### config.mk
export PLATFORM = ihp-sg13g2
export DESIGN_NAME = traffic_sensor_if
export DESIGN_NICKNAME = d
export VERILOG_FILES = /design/src/rtl/traffic_sensor_if.sv
export SDC_FILE = /design/constraint.sdc
export NUM_CORES = 1
export LEC_CHECK = 0
export BUFFER_PORTS_ARGS = -buffer_cell sg13g2_buf_1
export CAP_MARGIN = 5
export CORE_MARGIN = 20
export CORE_UTILIZATION = 35
export CTS_BUF_LIST = sg13g2_buf_8
export DETAILED_ROUTE_END_ITERATION = 6
export SYNTH_ARGS = -nofsm -noshare
export SYNTH_HDL_FRONTEND = slang
export SYNTH_SLANG_ARGS = --single-unit
### constraint.sdc
create_clock -name clk -period 1.5 [get_ports clk]
set_input_delay 0 -clock clk [delete_from_list [all_inputs] [get_ports clk]]
set_output_delay 0 -clock clk [all_outputs]
set_load 0.02 [all_outputs]
### src/rtl/traffic_sensor_if.sv
// -----------------------------------------------------------------------------
// traffic_sensor_if
//
// Sensor front end for the two-street traffic light controller. Each street
// has its own identical channel. A channel synchronizes the raw vehicle sensor
// and debounces it. It then latches a waiting request until the street has
// seen a full uninterrupted green, and keeps a saturating vehicle count.
//
// Optional feature (macro TRAFFIC_STUCK_DET_EN):
//   When defined, each channel flags a sensor that stays high for STUCK_CYCLES
//   synchronized cycles. The flag is sticky. While it is set, the channel
//   masks vehicle detection and parks its request FSM in IDLE, so a dead
//   sensor cannot hold the intersection. When undefined, the fault outputs
//   are constant 0.
//
// Parameters:
//   DEBOUNCE     consecutive synchronized-high cycles that register a vehicle
//   SERVE_CYCLES consecutive green cycles that clear a pending request
//   CNT_W        width of each vehicle counter
//   STUCK_CYCLES high-run length flagged as a stuck sensor (feature only)
//
// Ports (top):
//   clk           in   system clock, rising edge
//   rst           in   asynchronous active-high reset
//   sensor_main   in   raw asynchronous main-street sensor
//   sensor_first  in   raw asynchronous first-street sensor
//   green_main    in   main-street green lamp (synchronous)
//   green_first   in   first-street green lamp (synchronous)
//   clr_counts    in   synchronous clear of counters and fault flags
//   waiting_main  out  latched main-street request
//   waiting_first out  latched first-street request
//   count_main    out  main-street vehicle count, saturating
//   count_first   out  first-street vehicle count, saturating
//   fault_main    out  main sensor stuck
//   fault_first   out  first sensor stuck
// -----------------------------------------------------------------------------

module traffic_sensor_chan #(
    parameter int DEBOUNCE     = 3,
    parameter int SERVE_CYCLES = 4,
    parameter int CNT_W        = 8,
    parameter int STUCK_CYCLES = 64
) (
    input  logic             clk_i,
    input  logic             rst_i,
    input  logic             sensor_i,
    input  logic             green_i,
    input  logic             clr_i,
    output logic             waiting_o,
    output logic [CNT_W-1:0] count_o,
    output logic             fault_o
);

    localparam int DW = $clog2(DEBOUNCE + 1);
    localparam int SW = $clog2(SERVE_CYCLES + 1);
    localparam logic [DW-1:0]    DEB_MAX  = DW'(DEBOUNCE);
    localparam logic [DW-1:0]    DEB_HIT  = DW'(DEBOUNCE - 1);
    localparam logic [SW-1:0]    SRV_LAST = SW'(SERVE_CYCLES - 1);
    localparam logic [CNT_W-1:0] CNT_MAX  = {CNT_W{1'b1}};

    typedef enum logic [1:0] {
        ST_IDLE    = 2'd0,
        ST_PENDING = 2'd1,
        ST_SERVING = 2'd2
    } state_e;

    logic [1:0]       sync_q;
    logic             s;
    logic [DW-1:0]    deb_q, deb_d;
    logic             det_raw;
    logic             det;
    state_e           state_q, state_d;
    logic [SW-1:0]    serve_q, serve_d;
    logic             waiting_q;
    logic [CNT_W-1:0] count_q, count_d;
    logic             fault_q, fault_d;

    // Two-flop synchronizer for the raw sensor line
    always_ff @(posedge clk_i or posedge rst_i) begin
        if (rst_i) begin
            sync_q <= 2'b00;
        end else begin
            sync_q <= {sync_q[0], sensor_i};
        end
    end

    assign s = sync_q[1];

    // Debounce counter: counts the current high run and saturates
    always_comb begin
        deb_d = deb_q;
        if (!s) begin
            deb_d = {DW{1'b0}};
        end else if (deb_q != DEB_MAX) begin
            deb_d = deb_q + DW'(1);
        end else begin
            deb_d = deb_q;
        end
    end

    // One detection per high run, on the cycle the run reaches DEBOUNCE
    assign det_raw = s && (deb_q == DEB_HIT);

`ifdef TRAFFIC_STUCK_DET_EN
    localparam int TW = $clog2(STUCK_CYCLES + 1);
    localparam logic [TW-1:0] STUCK_MAX = TW'(STUCK_CYCLES);

    logic [TW-1:0] stuck_q, stuck_d;

    // Stuck run counter and sticky fault; clr_counts restarts both
    always_comb begin
        stuck_d = stuck_q;
        fault_d = fault_q;
        if (clr_i) begin
            stuck_d = {TW{1'b0}};
            fault_d = 1'b0;
        end else begin
            if (!s) begin
                stuck_d = {TW{1'b0}};
            end else if (stuck_q != STUCK_MAX) begin
                stuck_d = stuck_q + TW'(1);
            end else begin
                stuck_d = stuck_q;
            end
            fault_d = fault_q | (stuck_d == STUCK_MAX);
        end
    end

    // Stuck run counter register
    always_ff @(posedge clk_i or posedge rst_i) begin
        if (rst_i) begin
            stuck_q <= {TW{1'b0}};
        end else begin
            stuck_q <= stuck_d;
        end
    end
`else
    // Stuck detection compiled out: fault never raised
    always_comb begin
        fault_d = 1'b0;
    end
`endif

    // A faulted sensor is ignored from the very edge the fault is raised
    assign det = det_raw & ~fault_d;

    // Request FSM next state; serve_q counts consecutive green cycles
    always_comb begin
        state_d = state_q;
        serve_d = serve_q;
        if (fault_d) begin
            state_d = ST_IDLE;
            serve_d = {SW{1'b0}};
        end else begin
            case (state_q)
                ST_IDLE: begin
                    serve_d = {SW{1'b0}};
                    // A car arriving on green drives through: count only
                    if (det && !green_i) begin
                        state_d = ST_PENDING;
                    end else begin
                        state_d = ST_IDLE;
                    end
                end
                ST_PENDING: begin
                    if (green_i) begin
                        if (SERVE_CYCLES == 1) begin
                            state_d = ST_IDLE;
                            serve_d = {SW{1'b0}};
                        end else begin
                            state_d = ST_SERVING;
                            serve_d = SW'(1);
                        end
                    end else begin
                        state_d = ST_PENDING;
                        serve_d = {SW{1'b0}};
                    end
                end
                ST_SERVING: begin
                    // Completion wins over a same-cycle detection
                    if (green_i) begin
                        if (serve_q == SRV_LAST) begin
                            state_d = ST_IDLE;
                            serve_d = {SW{1'b0}};
                        end else begin
                            state_d = ST_SERVING;
                            serve_d = serve_q + SW'(1);
                        end
                    end else begin
                        state_d = ST_PENDING;
                        serve_d = {SW{1'b0}};
                    end
                end
                default: begin
                    state_d = ST_IDLE;
                    serve_d = {SW{1'b0}};
                end
            endcase
        end
    end

    // Saturating vehicle counter; clear beats increment
    always_comb begin
        count_d = count_q;
        if (clr_i) begin
            count_d = {CNT_W{1'b0}};
        end else if (det && (count_q != CNT_MAX)) begin
            count_d = count_q + CNT_W'(1);
        end else begin
            count_d = count_q;
        end
    end

    // Channel state and registered outputs
    always_ff @(posedge clk_i or posedge rst_i) begin
        if (rst_i) begin
            deb_q     <= {DW{1'b0}};
            state_q   <= ST_IDLE;
            serve_q   <= {SW{1'b0}};
            waiting_q <= 1'b0;
            count_q   <= {CNT_W{1'b0}};
            fault_q   <= 1'b0;
        end else begin
            deb_q     <= deb_d;
            state_q   <= state_d;
            serve_q   <= serve_d;
            waiting_q <= (state_d != ST_IDLE);
            count_q   <= count_d;
            fault_q   <= fault_d;
        end
    end

    assign waiting_o = waiting_q;
    assign count_o   = count_q;
    assign fault_o   = fault_q;

endmodule

module traffic_sensor_if #(
    parameter int DEBOUNCE     = 3,
    parameter int SERVE_CYCLES = 4,
    parameter int CNT_W        = 8,
    parameter int STUCK_CYCLES = 64
) (
    input  logic             clk,
    input  logic             rst,
    input  logic             sensor_main,
    input  logic             sensor_first,
    input  logic             green_main,
    input  logic             green_first,
    input  logic             clr_counts,
    output logic             waiting_main,
    output logic             waiting_first,
    output logic [CNT_W-1:0] count_main,
    output logic [CNT_W-1:0] count_first,
    output logic             fault_main,
    output logic             fault_first
);

    traffic_sensor_chan #(
        .DEBOUNCE     (DEBOUNCE),
        .SERVE_CYCLES (SERVE_CYCLES),
        .CNT_W        (CNT_W),
        .STUCK_CYCLES (STUCK_CYCLES)
    ) u_main (
        .clk_i     (clk),
        .rst_i     (rst),
        .sensor_i  (sensor_main),
        .green_i   (green_main),
        .clr_i     (clr_counts),
        .waiting_o (waiting_main),
        .count_o   (count_main),
        .fault_o   (fault_main)
    );

    traffic_sensor_chan #(
        .DEBOUNCE     (DEBOUNCE),
        .SERVE_CYCLES (SERVE_CYCLES),
        .CNT_W        (CNT_W),
        .STUCK_CYCLES (STUCK_CYCLES)
    ) u_first (
        .clk_i     (clk),
        .rst_i     (rst),
        .sensor_i  (sensor_first),
        .green_i   (green_first),
        .clr_i     (clr_counts),
        .waiting_o (waiting_first),
        .count_o   (count_first),
        .fault_o   (fault_first)
    );

endmodule

* Yosys cells after proc, flatten, opt, wreduce, memory -nomap -nowiden
Index checks and enable logic that the tools add are counted.
** Word-level totals
- Output and inout port bits :: 20
- Register bits :: 36
- Input port bits :: 7
** Cells by class
- Muxes and demuxes :: 26
- Eq/ne operators :: 14
- Add/subtract/negate cells :: 6
- Reductions and logical operators :: 14
** Operators by type and width (number)
- $mux W8 :: 4
- $mux W2 :: 10
- $add A8 B1 Y8 const B :: 2
- $ne A8 B8 Y1 const B :: 2
- $mux W3 :: 4
- $pmux W2 S3 :: 2
- $pmux W3 S2 :: 2
- $eq A2 B2 Y1 const B :: 4
- $ne A2 B2 Y1 const B :: 4
- $reduce_bool A2 Y1 :: 4
- $add A3 B1 Y3 const B :: 2
- $eq A3 B2 Y1 const B :: 2
- $logic_and A1 B1 Y1 :: 6
- $add A2 B1 Y2 const B :: 2
- $eq A2 B1 Y1 const B :: 2
- $logic_not A2 Y1 :: 2
- $mux W1 :: 4
- $logic_not A1 Y1 :: 2

* Longest topological paths before layout
Gate-level depths: netlist (run 1).
- Word-level depth :: 6
- Gate-level depth with buffers :: 5

* Modules after synthesis
From an unflattened synthesis (run 1), not the netlist that was laid out.
** Second synthesis, totals
- Cell total of the unflattened synthesis :: 164
- Area total of the unflattened synthesis :: 2946.6 um^2
** By module, submodules not included
- traffic_sensor_chan :: times used 2, area each 1473.3 um^2, cells each 82, sequential area each 881.8 um^2

* Worst setup path after synthesis (run 1)
OpenSTA, ideal clock, no wires.
- Path type :: register to register
- Start :: register u_main.count_q[2] (netlist: u_main.count_o[2])
- End :: register u_main.count_q[6] (netlist: u_main.count_o[6])
- Setup time :: 0.126 ns
- Cell stages (with the launch flop) :: 5
- Buffers on the path :: 0
- Arrival time :: 0.843 ns
- Path slack :: 0.531 ns
- Period minus slack after synthesis :: 0.969 ns
- Cells stage by stage :: dfrbpq_1 nand4_1 nor3_2 and4_1 nor3_1
** On the way
- Cells in the longest elaborated chain, start to end :: 3
- Elaborated cells between the ends (all ways) :: 6
** RTL lines
- from (decl) :: RTL line 75 : logic [CNT_W-1:0] count_q, count_d;
- from (signal assigned) :: RTL line 221 : count_q <= {CNT_W{1'b0}};
- from (signal assigned) :: RTL line 228 : count_q <= count_d;
- $add A8 B1 Y8 / $ne A8 B8 Y1 (equally long branches) :: RTL line 208, 207
- $mux W8 / $logic_and A1 B1 Y1 (equally long branches) :: RTL line 207 : end else if (det && (count_q != CNT_MAX)) begin
- $mux W8 / $reduce_bool A2 Y1 (equally long branches)
Parallel ways exist; a longest one is shown, timed or not. The select of a mux whose other input is x is not followed.
A chain may end at the register's enable or synchronous reset.

* Worst setup path in the final report (run 1)
- Start :: register u_first.deb_q[0]
- End :: register u_first.count_q[4] (netlist: u_first.count_o[4])
** On the way
- Cells in the longest elaborated chain, start to end :: 4
** RTL lines
- from (decl) :: RTL line 69 : logic [DW-1:0] deb_q, deb_d;
- from (signal assigned) :: RTL line 217 : deb_q <= {DW{1'b0}};
- $eq A2 B2 Y1 :: RTL line 102 : assign det_raw = s && (deb_q == DEB_HIT);
- $logic_and A1 B1 Y1 :: RTL line 102
- $logic_and A1 B1 Y1 :: RTL line 207
- $reduce_bool A2 Y1 (no source line)
- to (signal assigned) :: RTL line 221
- to (signal assigned) :: RTL line 228
- to (decl) :: RTL line 75
Every way passes these cells.

==> impl_metrics.py, run 1 <==
metrics = {
    "power_and_ir_drop": {
        "powerDensity_mw_per_mm2": 644,
        "vdd_drop_max_uv": 3470,
        "power_leakage_nw": 301,
    },
    "timing": {
        "tightest_slew_ps": 302,
        "setup_viol": 0,
        "hold_viol": 0,
        "max_clock_freq_mhz": 902,
        "rsz0062_at_grt": "false",
        "fin_crit_sh_pct": 73.9,
        "skew_ps": 2.22,
        "drv_fanout": 0,
        "slew_headroom_pct": 88.0,
        "drv_slew": 0,
        "finalSetupTns_ps": 0,
        "min_period_ps": 1110,
    },
    "floorplan": {
        "die_w_um": 132,
        "rows": 23,
        "core_area_mm2": 0.00801,
        "ios": 27,
        "die_h_um": 132,
        "taps": 0,
        "dieArea_mm2": 0.0175,
        "initial_utilization_pct": 37.3,
    },
    "critical_path": {
        "arrival_ps": 1160,
        "setup.worst_path.start_class": "flop",
        "worst_path_max_delay_cell": "nand3b_1",
        "critPathMaxFanout": 7,
        "path_class": "reg2reg",
        "slowest_delay_ps": 280,
        "cp_data_required_time_ps": 1560,
        "end_kind": "flop",
        "path_cells": "nand3b_1, nor3_2, mux2_1, and2_1",
    },
    "yosys": {
        "yosysSeqAreaShare_pct": 59.1,
        "syn_area_per_cell_um2": 18.3,
        "synth_cell_types": 26,
        "synthCells": 163,
        "ys_ff_latch": 36,
        "yosysWarnings": 1,
        "synth_area_mm2": 0.00298,
    },
    "cells_and_area": {
        "finalNetCount": 209,
        "final_cell_mix": "dfrbpq_1, buf_1, inv_1, nor2_1, a21oi_1",
        "final_util_pct": 42.8,
        "layout_commonest_cell": "dfrbpq_1",
        "drive_gt1_share_pct": 6.37,
        "multi_input_area_mm2": 0.00111,
        "antenna_cells": 0,
        "area_growth_pct": 15.0,
        "register_area_mm2": 0.00176,
        "fillers": 490,
    },
    "clock_tree": {
        "h-tree-depth": 3,
        "cts_setup_buffers": 0,
        "cts_tree": "built",
        "clock_sinks": 36,
        "cts_buffers": 9,
        "insertion_delay_ps": 170,
        "clock-root-buffer": "buf_8",
        "cts_resized": 0,
        "cts_hold_buf": 2,
        "clkTransAtPathRegs_ps": 30,
        "clk_path_buf_depth": 2,
    },
    "route": {
        "drtIter0Drc": 39,
        "drc": 0,
        "first_pass_iters": 4,
        "drt-total-wl_um": 4610,
        "routedWlPerCell_um": 22.6,
        "drt-vias-per-instance": 5.90,
        "ant_nets": 0,
        "vias": 1203,
    },
    "grt": {
        "antenna_found_initial": 0,
        "grtUsagemetal2_pct": 9.55,
        "metal4_usage_pct": 0,
        "grt_first_pass_wirelength_um": 7560,
        "grt_pass1_vias": 1256,
        "grt_overflow": 0,
        "grt_max_degree": 9,
        "metal3_usage_pct": 6.84,
        "grt_busiest_layer": "Metal2",
        "grt.total_usage_pct": 4.02,
    },
    "hold_path": {
        "hp-class": "in2reg",
    },
    "run_status": {
        "outcome": "finished clean",
    },
    "flow_run": {
        "drv_cap": 0,
    },
    "placed_design": {
        "gp_congestion": 0.492,
        "io_buffers": 24,
        "dp_hpwl_um": 3300,
    },
}
## logic make-up after synthesis
family                    after synthesis  synth area share [%]
and+or+nand+nor                        79                  26.1
DFF                                    36                  59.1
AOI/OAI and AO/OA                      26                  8.39
buffers and inverters                  16                  3.53
xor gates and xnor gates                3                  1.46
muxes                                   2                  1.22
other                                   1                 0.243
## routing by layer
metal,wire length (um),up-vias
Metal5,0,-
Metal3,2120,6
Metal1,-,668
Metal4,54,0
Metal2,2440,529
## state kept, by name, indices dropped and copies added (netlist names), 3 cells and up
register         count
u_first.count_o      8
u_first.serve_q      3
u_main.count_o       8
u_main.serve_q       3
## path summary, 6_finish.rpt
kind	startpoint	endpoint	slack (ps)	depth (start not counted)
max reg2reg	u_first.deb_q[0]	u_first.count_o[4]	390	4
min in group asynchronous	rst	u_main.waiting_o	160	2
max in group asynchronous	rst	u_first.count_o[6]	920	4
min reg2reg	u_main.sync_q[0]	u_main.sync_q[1]	190	0
max	u_first.deb_q[0]	u_first.count_o[4]	390	4
min	green_main	u_main.serve_q[0]	50	2
## power by group
group / internal [mW] / total, mW / switching (mW)
Clock: 0.447 / 0.705 / 0.257
Combinational: 0.0507 / 0.116 / 0.0650
Sequential: 1.36 / 1.39 / 0.0242
Total: 1.86 / 2.21 / 0.347
## final cells by class
| class | instances | share of cell area [%] |
|---|---|---|
| Tie cell | 2 | 0.423 |
| Clock buffer | 9 | 6.18 |
| Sequential cell | 36 | 51.4 |
| Clock inverter | 4 | 0.634 |
| Timing Repair Buffer | 32 | 7.35 |
| Multi-Input combinational cell | 110 | 32.3 |
| Inverter | 11 | 1.74 |
## per-stage QoR
step                power (mW)  hold WS, ps  setup slack, ps  std cells  cell area, um2
floorplan                 1.48         32.2              531        164            2990
global placement          1.51         85.7              443        189            3170
detailed placement        1.51         87.5              423        189            3170
CTS                       2.23         42.9              390        204            3430
global route              2.29         52.3              284        204            3430
finish                    2.21         50.1              391        204            3430
## cells in the mapped netlist (all sizes together)
library cell | n | share of area (%)
xor2 | 2 | 0.97
and3 | 4 | 1.7
nor2 | 15 | 3.6
or3 | 2 | 0.85
and2 | 9 | 2.7
o21ai | 10 | 3.0
nor4 | 1 | 0.36
buf | 5 | 1.5
mux2 | 2 | 1.2
nand2b | 6 | 1.8
a21oi | 12 | 3.6
tielo | 1 | 0.24
and4 | 8 | 3.9
nor2b | 6 | 1.8
nor3 | 10 | 3.8
nand2 | 8 | 1.9
dfrbpq | 36 | 59
a21o | 4 | 1.7
nand3 | 4 | 1.2
inv | 11 | 2.0
nand3b | 2 | 0.85
xnor2 | 1 | 0.49
nand4 | 4 | 1.5
## worst max-delay path, delay by kind of cell, from the launching register on
family,cells,cell delay (ps)
mux,1,210
flops,1,180
simple gates,3,600
Power figures use the tool's default switching activity.
==> inputs of run 2 (changes only) <==
clock period = 0.9 ns   (was 1.5 ns; I/O delays follow)
==> run 2 against run 1 <==
Net effect:
- the run now ends with negative setup slack unresolved
- worst hold slack got worse by 0.69 ps
- fmax grew 22%
- cell area grew 9.2%
- clock power rose by 66%
- worst setup slack worse by 400 ps
- sequential cell count did not move
- global-route usage grew 0.093 points
- count of clock-buffer cells in the layout did not move
- die area stayed put
- first-iteration DRC count grew 31%
- critical endpoint unchanged
- largest power group unchanged
==> impl_metrics.py, run 2 (synthesis results as in run 1) <==
metrics = {
    "placed_design": {
        "dp_hpwl_um": 3650,
        "gp_congestion": 0.481,
        "dp.cells": 212,
        "io_buffers": 24,
        "place_area_mm2": 0.00335,
    },
    "critical_path": {
        "critical-path-top-delay-family": "simple AND/OR/NAND/NOR gates",
        "worst_path_max_delay_cell": "dfrbpq_1",
        "critPathMaxFanout": 6,
        "worst-path-buf-inv": 1,
        "path_class": "reg2reg",
        "end_kind": "flop",
        "cp_data_required_time_ps": 960,
        "arrival_ps": 960,
        "slowest_delay_ps": 170,
        "setup.worst_path.start_class": "flop",
        "path_cells": "nand3b_1, nor3_2, buf_8, mux2_1, and2_1",
    },
    "hold_path": {
        "hp-class": "in2reg",
    },
    "cells_and_area": {
        "antenna_cells": 0,
        "final_cells": 233,
        "drive_gt1_share_pct": 16.3,
        "area_growth_pct": 25.7,
        "final_cell_mix": "buf_1, dfrbpq_1, inv_1",
        "finalNetCount": 238,
        "postLayoutCellArea_mm2": 0.00375,
        "layout_commonest_cell": "buf_1",
    },
    "route": {
        "drtIter0Drc": 51,
        "drt-vias-per-instance": 5.70,
        "routedWlPerCell_um": 21.4,
        "first_pass_iters": 4,
        "ant_nets": 0,
        "drc": 0,
        "vias": 1329,
        "metal2Wirelength_um": 2690,
        "wl_metal4_um": 110,
        "drt-total-wl_um": 4990,
        "dr_wl_metal3_um": 2190,
    },
    "run_status": {
        "violations": "negative setup slack",
        "outcome": "complete, but fails checks",
    },
    "timing": {
        "drv_fanout": 0,
        "min_period_ps": 907,
        "finalSetupTns_ps": -6.73,
        "tightest_slew_ps": 184,
        "setup_viol": 1,
        "fin_crit_sh_pct": 101,
        "slew_headroom_pct": 92.7,
        "hold_viol": 0,
        "rsz0062_at_grt": "true",
        "timing.hold.ws_ps": 49.4,
        "setup_ws_ps": -6.73,
        "drv_slew": 0,
        "max_clock_freq_mhz": 1100,
        "skew_ps": 3.48,
    },
    "floorplan": {
        "core_area_mm2": 0.00801,
        "taps": 0,
        "die_h_um": 132,
        "ios": 27,
        "die_w_um": 132,
        "rows": 23,
        "initial_utilization_pct": 37.3,
        "dieArea_mm2": 0.0175,
    },
    "grt": {
        "grt_overflow": 0,
        "antenna_found_initial": 0,
        "grt_first_pass_wirelength_um": 7780,
        "grt_pass1_vias": 1348,
        "grt_max_degree": 9,
        "grt.total_usage_pct": 4.11,
    },
    "clock_tree": {
        "clock_sinks": 36,
        "clk_path_buf_depth": 2,
        "clkTransAtPathRegs_ps": 30,
        "insertion_delay_ps": 170,
        "clock-root-buffer": "buf_8",
        "cts_buffers": 9,
        "cts_tree": "built",
        "h-tree-depth": 3,
    },
    "power_and_ir_drop": {
        "p_sw_mw": 0.581,
        "p_comb_share_pct": 6.0,
        "powerDensity_mw_per_mm2": 989,
        "p_seq_share_pct": 62.4,
        "switching_share_pct": 15.7,
        "power_leakage_nw": 283,
        "p_int_mw": 3.13,
        "power_frac_clock_pct": 31.6,
        "vdd_drop_max_uv": 4750,
    },
    "flow_run": {
        "drv_cap": 0,
    },
}
run 2: cell count changes in the layout (fill, tap and decap cells not counted), sizes merged:
cell  delta
buf     +29
run 2: timing repair:
action | 4_1_cts | 5_1_grt
hold buffers | 2 | 0
pin swaps | 2 | 10
setup endpoints to repair | 6 | 13
cloned | 0 | 0
setup buffers | 4 | 2
resized for setup | 4 | 14
endpoints found under the hold margin | 2 | 0
run 2: path summary, 6_finish.rpt:
kind                             startpoint                 end  slack [ps]  depth (start not counted)
max                        u_first.deb_q[0]  u_first.count_o[4]          -7                          5
min                              clr_counts   u_main.count_o[7]          50                          2
max reg2reg                u_first.deb_q[0]  u_first.count_o[4]          -7                          5
min reg2reg                u_main.sync_q[0]    u_main.sync_q[1]         190                          0
max in group asynchronous               rst  u_first.count_o[1]         520                          3
min in group asynchronous               rst  u_first.state_q[0]         180                          2
run 2: final cells by class:
type                            count  area (um2)
Timing Repair Buffer               61         515
Inverter                           11        59.9
Multi-Input combinational cell    110        1150
Tie cell                            2        14.5
Fill cell                         486        4260
Clock inverter                      4        21.8
Sequential cell                    36        1770
Clock buffer                        9         212
run 2: metal layers:
layer   up-vias  GRT usage [%]  share of wire (%)
Metal5        -              0                  0
Metal4        0              0                2.2
Metal3       18           6.76                 44
Metal2      583           10.1                 54
Metal1      728              -                  -
run 2: metrics by stage:
stage	setup WS (ps)	utilization, %	power (mW)
global placement	-18.8	41.8	2.53
finish	-6.73	46.8	3.71
CTS	2.57	45.9	3.73
detailed placement	-43.6	41.8	2.54
global route	-69.5	46.8	3.84
floorplan	-13.3	-	2.46
run 2: power groups by stage:
stage | Combinational, mW | Clock [mW] | Sequential, mW
floorplan | 0.123 | 0 | 2.34
global placement | 0.206 | 0 | 2.33
detailed placement | 0.210 | 0 | 2.33
CTS | 0.221 | 1.20 | 2.31
global route | 0.251 | 1.27 | 2.32
finish | 0.224 | 1.17 | 2.31
==> inputs of run 3 (changes only) <==
BUFFER_PORTS_ARGS = default   (was -buffer_cell sg13g2_buf_1)
DONT_BUFFER_PORTS = 1   (was default)
==> run 3 against run 2 <==
Net effect:
- the flow finishes with violations (negative hold slack)
- critical path depth is the same
- die area unchanged
- worst hold slack worse by 170 ps
- register-to-register slack hardly changed
- power increased by 0.32%
- via count is 2.7% lower
- sequential power about the same
- cell area decreased by 2.4%
- sequential share of layout area up 1.1 points
- global-route usage up 0.32 points
- non-clock buffer count is 14 lower
- count of clock-buffer cells in the layout unchanged
- critical path type unchanged
==> impl_metrics.py, run 3 (synthesis results as in run 1) <==
metrics = {
    "run_status": {
        "outcome": "complete, but fails checks",
        "violations": "negative hold slack",
    },
    "timing": {
        "rsz0062_at_grt": "true",
        "drv_fanout": 0,
        "max_clock_freq_mhz": 1120,
        "setup_viol": 0,
        "timing.hold.ws_ps": -121,
        "setup_ws_ps": 6.38,
        "hold_viol": 12,
        "fin_crit_sh_pct": 99.3,
        "skew_ps": 2.19,
        "tightest_slew_ps": 221,
        "drv_slew": 0,
        "slew_headroom_pct": 91.2,
        "min_period_ps": 894,
    },
    "cells_and_area": {
        "final_cells": 219,
        "drive_gt1_share_pct": 13.7,
        "finalNetCount": 224,
        "final_cell_mix": "buf_1, dfrbpq_1, inv_1",
        "layout_commonest_cell": "buf_1",
        "postLayoutCellArea_mm2": 0.00366,
        "antenna_cells": 0,
        "area_growth_pct": 22.6,
    },
    "floorplan": {
        "dieArea_mm2": 0.0175,
        "die_h_um": 132,
        "die_w_um": 132,
        "initial_utilization_pct": 37.3,
        "core_area_mm2": 0.00801,
        "rows": 23,
        "taps": 0,
        "ios": 27,
    },
    "power_and_ir_drop": {
        "powerDensity_mw_per_mm2": 1020,
        "p_comb_share_pct": 5.1,
        "power_leakage_nw": 289,
        "power_frac_clock_pct": 32.3,
        "switching_share_pct": 16.1,
        "p_int_mw": 3.12,
        "p_sw_mw": 0.599,
        "total_power_mw": 3.72,
        "vdd_drop_max_uv": 6800,
        "p_seq_share_pct": 62.6,
    },
    "grt": {
        "grt_overflow": 0,
        "grt_max_degree": 15,
        "grt_first_pass_wirelength_um": 8320,
        "antenna_found_initial": 0,
        "grt_pass1_vias": 1332,
        "grt.total_usage_pct": 4.43,
    },
    "critical_path": {
        "setup.worst_path.start_class": "flop",
        "worst-path-buf-inv": 1,
        "critical-path-top-delay-family": "simple AND/OR/NAND/NOR gates",
        "critPathMaxFanout": 6,
        "cp_data_required_time_ps": 960,
        "arrival_ps": 960,
        "path_class": "reg2reg",
        "path_cells": "nand3b_1, nor3_2, buf_8, mux2_1, and2_1",
        "slowest_delay_ps": 170,
        "end_kind": "flop",
        "worst_path_max_delay_cell": "dfrbpq_1",
    },
    "route": {
        "vias": 1293,
        "routedWlPerCell_um": 23.8,
        "drt-vias-per-instance": 5.90,
        "drtIter0Drc": 59,
        "drt-total-wl_um": 5210,
        "ant_nets": 0,
        "first_pass_iters": 4,
        "drc": 0,
    },
    "flow_run": {
        "drv_cap": 0,
    },
    "clock_tree": {
        "clkTransAtPathRegs_ps": 30,
        "clock-root-buffer": "buf_8",
        "cts_buffers": 9,
        "h-tree-depth": 3,
        "insertion_delay_ps": 170,
        "cts_tree": "built",
        "clock_sinks": 36,
        "clk_path_buf_depth": 2,
    },
    "placed_design": {
        "io_buffers": 0,
        "dpl_worst_slack_ps": -49.1,
        "dp.cells": 195,
        "place_area_mm2": 0.00322,
        "gp_congestion": 0.482,
        "dp_hpwl_um": 3660,
    },
    "hold_path": {
        "hp-class": "in2reg",
    },
}
==> run 3: timing repair <==
action | CTS | global route
hold buffers | 4 | 3
setup buffers | 1 | 3
pin swaps | 4 | 7
gates resized for setup | 3 | 11
setup endpoints to repair | 7 | 13
hold endpoints to repair | 27 | 14
==> run 3: path summary, 6_finish.rpt <==
kind / from / endpoint / slack (ps) / cells after the start
worst max register to register: u_first.deb_q[0] / u_first.count_o[4] / 6 / 5
worst max-delay path: u_first.deb_q[0] / u_first.count_o[4] / 6 / 5
max in group asynchronous: rst / u_main.sync_q[1] / 500 / 2
min in group asynchronous: rst / u_first.waiting_o / 110 / 1
worst min-delay path: clr_counts / u_main.count_o[7] / -120 / 1
worst min register to register: u_first.sync_q[0] / u_first.sync_q[1] / 190 / 0
==> run 3: layout make-up <==
class | instances | area (um2)
Fill cell | 482 | 4350
Sequential cell | 36 | 1770
Multi-Input combinational cell | 110 | 1140
Timing Repair Buffer | 47 | 441
Clock buffer | 9 | 212
Inverter | 11 | 59.9
Clock inverter | 4 | 21.8
Tie cell | 2 | 14.5
==> run 3: per-layer routing <==
metal	wire, um	GRT usage [%]	up-vias
Metal5	0	0	-
Metal4	30	0	0
Metal3	2350	7.24	11
Metal2	2820	10.9	582
Metal1	-	-	700
==> run 3: power groups by stage <==
stage / sequential [mW] / combinational, mW / clock, mW
floorplan: 2.34 / 0.123 / 0
global placement: 2.35 / 0.159 / 0
CTS: 2.33 / 0.180 / 1.21
finish: 2.33 / 0.190 / 1.20
global route: 2.34 / 0.212 / 1.28
detailed placement: 2.35 / 0.162 / 0
==> run 3: per-stage QoR <==
stage	setup TNS, ps	utilization, %
2_1_floorplan	-13.3	-
3_3_place_gp	-55.6	40.2
3_5_place_dp	-111	40.2
4_1_cts	-25.9	44.2
5_1_grt	-272	45.7
6_report	0	45.7
